<file path="config.mk">
export PLATFORM = asap7
export DESIGN_NAME = phy_rx_lane
export DESIGN_NICKNAME = d
export VERILOG_FILES = /design/src/rtl/phy_rx_lane.sv
export SDC_FILE = /design/constraint.sdc
export NUM_CORES = 1
export LEC_CHECK = 0
export BUFFER_PORTS_ARGS = -buffer_cell BUFx2_ASAP7_75t_R
export CORE_AREA = 1 1 8.1 6.9
export CORNER = WC
export DETAILED_ROUTE_END_ITERATION = 8
export DIE_AREA = 0 0 9.1 7.9
export HOLD_SLACK_MARGIN = 12.0
export PLACE_DENSITY = 0.7
export SLEW_MARGIN = 5
export SYNTH_ARGS = -nofsm -noshare
export SYNTH_HDL_FRONTEND = slang
export SYNTH_SLANG_ARGS = --single-unit
</file>
<file path="constraint.sdc">
# times in ps, capacitances in fF
create_clock -name clk_8f -period 940 [get_ports clk_8f]
set_input_delay 235 -clock clk_8f [delete_from_list [all_inputs] [get_ports clk_8f]]
set_output_delay 235 -clock clk_8f [all_outputs]
set_load 2 [all_outputs]
</file>
<file path="src/rtl/phy_rx_lane.sv">
// Single-lane serial receiver: recovers byte alignment from the comma symbol,
// locks after N_COMMA aligned commas, then emits each data byte with a valid flag.
module phy_rx_lane #(
    parameter logic [7:0] COMMA   = 8'hBC,
    parameter int         N_COMMA = 4
) (
    input  logic       clk_8f,
    input  logic       reset_L,
    input  logic       enable,
    input  logic       rx_in,
    output logic [7:0] data_out,
    output logic       valid_out,
    output logic       byte_strobe,
    output logic       active
);

    typedef enum logic [1:0] {
        SEARCH = 2'd0,
        ALIGN  = 2'd1,
        ACTIVE = 2'd2
    } state_t;

    localparam logic [3:0] N_LOCK = 4'(N_COMMA);

    state_t     state_r;
    state_t     state_nxt_s;
    logic [7:0] sr_r;
    logic [7:0] nxt_s;
    logic [2:0] bit_cnt_r;
    logic [2:0] bit_cnt_nxt_s;
    logic [3:0] comma_cnt_r;
    logic [3:0] comma_cnt_nxt_s;
    logic [3:0] comma_inc_s;
    logic       is_comma_s;
    logic       boundary_s;
    logic [7:0] data_nxt_s;
    logic       valid_nxt_s;
    logic       strobe_nxt_s;
    logic       active_nxt_s;

    // Byte checks look at the window that includes the bit arriving on this edge.
    assign nxt_s       = {sr_r[6:0], rx_in};
    assign is_comma_s  = (nxt_s == COMMA);
    assign boundary_s  = (bit_cnt_r == 3'd7);
    assign comma_inc_s = comma_cnt_r + 4'd1;

    // State register.
    always_ff @(posedge clk_8f or negedge reset_L) begin
        if (!reset_L) begin
            state_r <= SEARCH;
        end else begin
            state_r <= state_nxt_s;
        end
    end

    // Next-state decode; a dropped enable always returns to search.
    always_comb begin
        state_nxt_s = state_r;
        if (!enable) begin
            state_nxt_s = SEARCH;
        end else begin
            case (state_r)
                SEARCH: begin
                    if (is_comma_s) begin
                        state_nxt_s = (N_COMMA == 1) ? ACTIVE : ALIGN;
                    end else begin
                        state_nxt_s = SEARCH;
                    end
                end
                ALIGN: begin
                    if (!boundary_s) begin
                        state_nxt_s = ALIGN;
                    end else if (!is_comma_s) begin
                        state_nxt_s = SEARCH;
                    end else if (comma_inc_s == N_LOCK) begin
                        state_nxt_s = ACTIVE;
                    end else begin
                        state_nxt_s = ALIGN;
                    end
                end
                ACTIVE:  state_nxt_s = ACTIVE;
                default: state_nxt_s = SEARCH;
            endcase
        end
    end

    // Next values for counters and registered outputs.
    always_comb begin
        bit_cnt_nxt_s   = bit_cnt_r;
        comma_cnt_nxt_s = comma_cnt_r;
        data_nxt_s      = data_out;
        valid_nxt_s     = valid_out;
        strobe_nxt_s    = 1'b0;
        active_nxt_s    = (state_nxt_s == ACTIVE);
        if (!enable) begin
            comma_cnt_nxt_s = 4'd0;
            valid_nxt_s     = 1'b0;
        end else begin
            case (state_r)
                SEARCH: begin
                    if (is_comma_s) begin
                        bit_cnt_nxt_s   = 3'd0;
                        comma_cnt_nxt_s = 4'd1;
                    end else begin
                        comma_cnt_nxt_s = comma_cnt_r;
                    end
                end
                ALIGN: begin
                    bit_cnt_nxt_s = bit_cnt_r + 3'd1;
                    if (boundary_s) begin
                        comma_cnt_nxt_s = is_comma_s ? comma_inc_s : 4'd0;
                    end else begin
                        comma_cnt_nxt_s = comma_cnt_r;
                    end
                end
                ACTIVE: begin
                    bit_cnt_nxt_s = bit_cnt_r + 3'd1;
                    if (boundary_s) begin
                        strobe_nxt_s = 1'b1;
                        if (!is_comma_s) begin
                            data_nxt_s  = nxt_s;
                            valid_nxt_s = 1'b1;
                        end else begin
                            valid_nxt_s = 1'b0;
                        end
                    end else begin
                        strobe_nxt_s = 1'b0;
                    end
                end
                default: begin
                    comma_cnt_nxt_s = 4'd0;
                    valid_nxt_s     = 1'b0;
                end
            endcase
        end
    end

    // Shift register, counters and output registers.
    always_ff @(posedge clk_8f or negedge reset_L) begin
        if (!reset_L) begin
            sr_r        <= 8'h00;
            bit_cnt_r   <= 3'd0;
            comma_cnt_r <= 4'd0;
            data_out    <= 8'h00;
            valid_out   <= 1'b0;
            byte_strobe <= 1'b0;
            active      <= 1'b0;
        end else begin
            sr_r        <= nxt_s;
            bit_cnt_r   <= bit_cnt_nxt_s;
            comma_cnt_r <= comma_cnt_nxt_s;
            data_out    <= data_nxt_s;
            valid_out   <= valid_nxt_s;
            byte_strobe <= strobe_nxt_s;
            active      <= active_nxt_s;
        end
    end

endmodule

</file>
==> results of run 1 <==
## final timing paths
kind                             endpoint  cells past startpoint
max reg2reg                   data_out[2]                      4
min                               sr_r[6]                      1
min in group asynchronous  comma_cnt_r[3]                      1
min reg2reg                       sr_r[6]                      1
max                                active                      2
max in group asynchronous     data_out[5]                      1
## area by class of cell
class / count / area [sq um] / area share (%)
inverter: 28 / 1.40 / 6.23
clock buffer: 4 / 0.394 / 1.75
multi-input combinational: 75 / 7.44 / 33.1
tap: 42 / 1.22 / 5.45
timing repair buffer: 14 / 1.02 / 4.54
tie: 26 / 1.14 / 5.06
sequential: 26 / 9.86 / 43.9
## cells in the final DEF (no fill, tap or decap), drive strengths merged
cell type  synthesis  final
NAND2              1      1
AO222              1      1
AND4               3      3
AO21               9      9
OAI21              1      1
OR3               10     10
OR4                4      4
OA211              1      1
AO32               3      3
OA21              11     11
AOI211             1      1
AO22               2      2
OR2                1      1
AND2              10     10
DFFASRHQN         26     26
BUF                7     18
TIEHI              1     26
INV               28     28
OA31               1      1
NOR2               7      7
AND3               9      9
## layer usage
metal,GRT usage (%),vias up
M5,0.939,0
M6,0,0
M2,14.4,728
M1,-,497
M7,0,-
M3,12.4,55
M4,2.07,11
## where the power goes
part	internal, mW	switching (mW)
Clock	0.00538	0.00709
Sequential	0.0180	0.000808
Combinational	0.00198	0.00290
Total	0.0254	0.0108
## state kept, by name, summed over array words and instances (netlist names)
register,count
valid_out,1
comma_cnt_r,4
sr_r,7
data_out,8
state_r,1
byte_strobe,1
bit_cnt_r,3
active,1
## cell families (layout without fill, tap and decap cells)
kind of cell	Yosys count	in the layout	synth area share [%]
DFF	26	26	50.4
AOI/OAI and AO/OA	30	30	17.1
buffers and inverters	35	46	11.3
and+or+nand+nor	45	45	21.0
other	1	26	0.224
## metrics by stage
step	cells	total power, mW	hold WS (ps)	setup WS (ps)	cell area, sq um
final	215	0.0364	73.7	381	22.5
after global routing	215	0.0378	77.8	367	22.5
after CTS	215	0.0368	73.3	380	22.5
after global placement	211	0.0244	84.0	413	22.1
after floorplan	162	0.0230	81.3	477	20.6
after detailed placement	211	0.0244	84.1	407	22.1
==> impl_metrics.ini, run 1 <==
[detailed_routing]
first_pass_iters = 3
route.detailed.drc = 0
route.m4.wl_um = 24
wl_m2_um = 126
postRouteAntennaNets = 0
drtIter0Drc = 32
totalWireLength_um = 323
viasPerCell = 6.00
topRoutingLayerUsed = M5
route.m3.wl_um = 163
vias = 1291
avgRoutedWirePerCell_um = 1.50

[timing]
drv_slew = 0
hold_viol = 0
setup-violations-final = 0
relSlewSlack_pct = 45.5
fmax_mhz = 1790
post-route-period-util_pct = 59.5
worst_pin_slew_ps = 175
fin_worst_skew_ps = 8.67
rsz0062_at_grt = no
fin_setup_tns_ps = 0
finalCriticalPeriod_ps = 559

[clocking]
clkTransAtPathRegs_ps = 65
cts.sinks = 26
clockBufferDepth = 2
cts_htree_levels = 1
clk_latency_ps = 73
hold_buffers = 0
root_buffer = BUFx2
tritoncts = done
cts-resized-gates = 0
cts_setup_buffers = 0
cts_buffers = 3

[critical_path]
cp_max_fo = 9
r2r_setup_slack_ps = 510
critPathCaptureType = output port
cp_cell_sequence = INVx1, BUFx2
crit_path_start_kind = register
r2r-start = bit_cnt_r[0]
crit_required_ps = 705
crit_path_top_delay_cell = DFFASRHQNx1
worst-path-buf-inv = 2
setup.worst_path.class = reg -> out
startpoint = active
crit_path_max_incr_delay_ps = 147
worst_ep_arrival_time_ps = 324
critical_path.top_delay_family = flip-flops

[floorplanning]
fp.dieArea_sq_um = 71.9
fp-row-count = 21
die_h_um = 7.90
initial_core_util_pct = 48.7
die_w_um = 9.10
core_area_sq_um = 40.1
io_pins = 15

[cells_and_area]
nNetsFinal = 178
finish.utilization_pct = 56.0
antennaDiodeCount = 0
drive_gt1_share_pct = 29.5
nFillCells = 214
area_delta_synth_final_pct = 15.0

[synthesis]
yosys.area.top_type_share_pct = 50.4
postSynth.asyncResetShare_pct = 100
ys_ff_latch = 26
yosys.area.top_type = DFFASRHQNx1
synthDistinctLibCells = 25
yosysWarnings = 1
ys_top_cells_by_count = DFFASRHQNx1 (26), INVx1 (22), OA21x2 (11)
synth-seq-area-share_pct = 50.4
synth_ff_type = DFFASRHQNx1
syn_area_per_cell_sq_um = 0.143
netlist_area_sq_um = 19.5
yosys-top-cells-area = DFFASRHQNx1 (50%), OA21x2 (5.7%), INVx1 (4.9%)
syn_inst = 137
synthMostInstantiatedCell = DFFASRHQNx1

[global_route]
grt_pass1_wl_um = 547
track_usage_pct = 6.10
grt_overflow = 0
grt_max_degree = 27
first_global_vias = 1199

[placement]
gp_congestion = 0.500
place_hpwl_um = 243
port-buffer-count = 14

[worst_hold_path]
hp-start = sr_r[5]
min_path_type = reg -> reg

[run_status]
status = finished, final reports clean

[power]
powerDensity_nw_per_um2 = 1620
vdd_ir_drop_max_v = 0.000764
p_leak_nw = 217

[run]
drv_cap = 0
Power figures use the tool's default switching activity.
==> inputs of run 2 (changes only) <==
Settings changed: ABC_AREA set to 1, CORE_AREA 1 1 8.1 6.9 to 1 1 8.3 7.1, DIE_AREA 0 0 9.1 7.9 to 0 0 9.3 8.1, PLACE_DENSITY 0.7 to 0.71.
Clock period 940 ps to 495 ps, I/O delays scaled along.
==> run 2 against run 1 <==
Against the previous run:
- global-route usage is 1.0 points lower
- worst hold slack worse by 33 ps
- via count is 6.3% lower
- final cell count is 6.5% higher
- utilization is 0.22 points lower
- sequential power is 95% higher
- sequential share of layout area is 2.8 points lower
- clock-buffer cell count stayed put
- first-iteration DRC count is 91% lower
- highest routed layer unchanged
==> impl_metrics.ini, run 2 <==
[run_status]
status = finished, final reports clean

[cells_and_area]
largest_registers = data_out x8, sr_r x7, comma_cnt_r x4
fin_area_sq_um = 24.0
final_cell_mix = INVx1 (27), NOR2x1 (26), DFFASRHQNx1 (26), TIEHIx1 (26), BUFx2 (17)
register_area_sq_um = 9.86
nNetsFinal = 190
largest_reg_flops = 8
top_register = data_out
layout_commonest_cell = INVx1
multi_input_area_sq_um = 8.88
drive_gt1_share_pct = 20.0
nFillCells = 261
area_delta_synth_final_pct = 17.2
antennaDiodeCount = 0

[clocking]
cts_htree_levels = 1
clockBufferDepth = 2
clkTransAtPathRegs_ps = 68
root_buffer = BUFx2
cts-resized-gates = 0
clk_latency_ps = 75
hold_buffers = 0
cts_setup_buffers = 0
cts_buffers = 3
tritoncts = done
cts.sinks = 26

[floorplanning]
die_h_um = 8.10
fp-row-count = 22
fp.dieArea_sq_um = 75.3
die_w_um = 9.30
core_area_sq_um = 43.0
io_pins = 15
initial_core_util_pct = 47.6

[critical_path]
r2r_setup_slack_ps = 107
worst_ep_arrival_time_ps = 302
crit_path_start_kind = register
crit_path_top_delay_cell = DFFASRHQNx1
crit_required_ps = 371
setup.worst_path.class = reg -> out
critPathCaptureType = output port
worstReg2RegEnd = comma_cnt_r[3]
crit_path_max_incr_delay_ps = 143
r2r-start = active
worstRegToRegCells = 6
startpoint = active
cp_cell_sequence = INVx1, BUFx2
cp_max_fo = 5
critical_path.endpoint = active

[synthesis]
ys_ff_latch = 26
syn_area_per_cell_sq_um = 0.143
synth_compound_area_share_pct = 15.3
synth-adder-area-share_pct = 0
postSynth.asyncResetShare_pct = 100
synth-seq-area-share_pct = 48.2
synth_xor_xnor_area_share_pct = 2.35
synthSimpleGateAreaFrac_pct = 25.7
yosys-top-cells-area = DFFASRHQNx1 (48%), NOR2x1 (11%), NAND2x1 (6.4%)
synthDistinctLibCells = 23
yosys.area.top_type_share_pct = 48.2
ys_top_cells_by_count = INVx1 (27), DFFASRHQNx1 (26), NOR2x1 (26)
yosysWarnings = 1
yosys.area.top_type = DFFASRHQNx1
synth_ff_type = DFFASRHQNx1
synth_comb_area_leader = simple AND/OR/NAND/NOR gates
netlist_area_sq_um = 20.5
synthMostInstantiatedCell = INVx1
syn_inst = 143

[global_route]
track_usage_pct = 5.10
grt_max_degree = 27
grt_overflow = 0
first_global_vias = 1176
grt_pass1_wl_um = 496

[placement]
place_hpwl_um = 247
placed_area_sq_um = 23.6
port-buffer-count = 14
gp_congestion = 0.517

[run]
drv_cap = 0

[timing]
relSlewSlack_pct = 44.0
whs_ps = 40.8
worst_pin_slew_ps = 179
hold_viol = 0
setup-violations-final = 0
drv_slew = 0
post-route-period-util_pct = 86.0
finalCriticalPeriod_ps = 426
fin_setup_tns_ps = 0
fin_worst_skew_ps = 10.5
rsz0062_at_grt = no
fmax_mhz = 2350

[detailed_routing]
totalWireLength_um = 299
route.detailed.drc = 0
first_pass_iters = 3
postRouteAntennaNets = 0
vias = 1210
avgRoutedWirePerCell_um = 1.31
viasPerCell = 5.28
drtIter0Drc = 3

[worst_hold_path]
min_path_type = in -> reg

[power]
powerDensity_nw_per_um2 = 2980
vdd_ir_drop_max_v = 0.00177
p_leak_nw = 236
power_mw = 0.0716
-- run 2: changes by cell type after synthesis, sizes merged, moves of 3 or more --
| cell | previous run | this run |
|---|---|---|
| OA21 | 11 | 2 |
| BUF | 7 | 1 |
| OAI21 | 1 | 8 |
| AND3 | 9 | 2 |
| AOI21 | 0 | 6 |
| OR4 | 4 | 0 |
| AND4 | 3 | 0 |
| AO32 | 3 | 0 |
| NAND2 | 1 | 18 |
| NOR2 | 7 | 29 |
| AND2 | 10 | 2 |
| OR3 | 10 | 0 |
-- run 2: where the power goes --
part	total, mW	switching [mW]	internal [mW]
Clock	0.0241	0.0138	0.0102
Combinational	0.0107	0.00730	0.00327
Sequential	0.0368	0.00273	0.0340
Total	0.0716	0.0238	0.0475
-- run 2: logic make-up after synthesis --
family	count (synthesis)
DFF	26
other	1
buffers and inverters	31
xor gates and xnor gates	3
AOI/OAI and AO/OA	29
and+or+nand+nor	53
-- run 2: cell type report --
type,instances,area share [%]
repair buffers,14,4.26
clock buffers,4,1.64
well taps,44,5.35
inverters,30,5.90
multi-input cells,85,37.0
flip-flops and latches,26,41.1
tie cells,26,4.74
-- run 2: worst min path at each step --
stage | from | end | slack, ps | depth (start not counted)
finish | rx_in | sr_r[0] | 41 | 1
global route | rx_in | sr_r[0] | 35 | 1
CTS | rx_in | sr_r[0] | 41 | 1
detailed placement | valid_out | valid_out | 84 | 1
global placement | valid_out | valid_out | 83 | 1
floorplan | valid_out | valid_out | 79 | 1
-- run 2: critical path: cells and delay by family, from the launching register on --
family	cells	cell delay, ps
DFF	1	143
buffers and inverters	2	83
-- run 2: per-layer routing --
| layer | track usage (%) | vias to the layer above | routed length [um] |
|---|---|---|---|
| M1 | - | 488 | - |
| M2 | 10.9 | 671 | 120 |
| M4 | 1.83 | 12 | 15 |
| M7 | 0 | - | 0 |
| M6 | 0 | 0 | 0 |
| M3 | 10.7 | 39 | 153 |
| M5 | 1.35 | 0 | 10 |
-- run 2: metrics by stage --
step	worst slack (ps)	std cells	util, %
detailed placement	80.1	225	54.9
global placement	85.6	225	54.9
floorplan	118	168	-
global route	58.6	229	55.8
finish	69.5	229	55.8
CTS	67.5	229	55.8
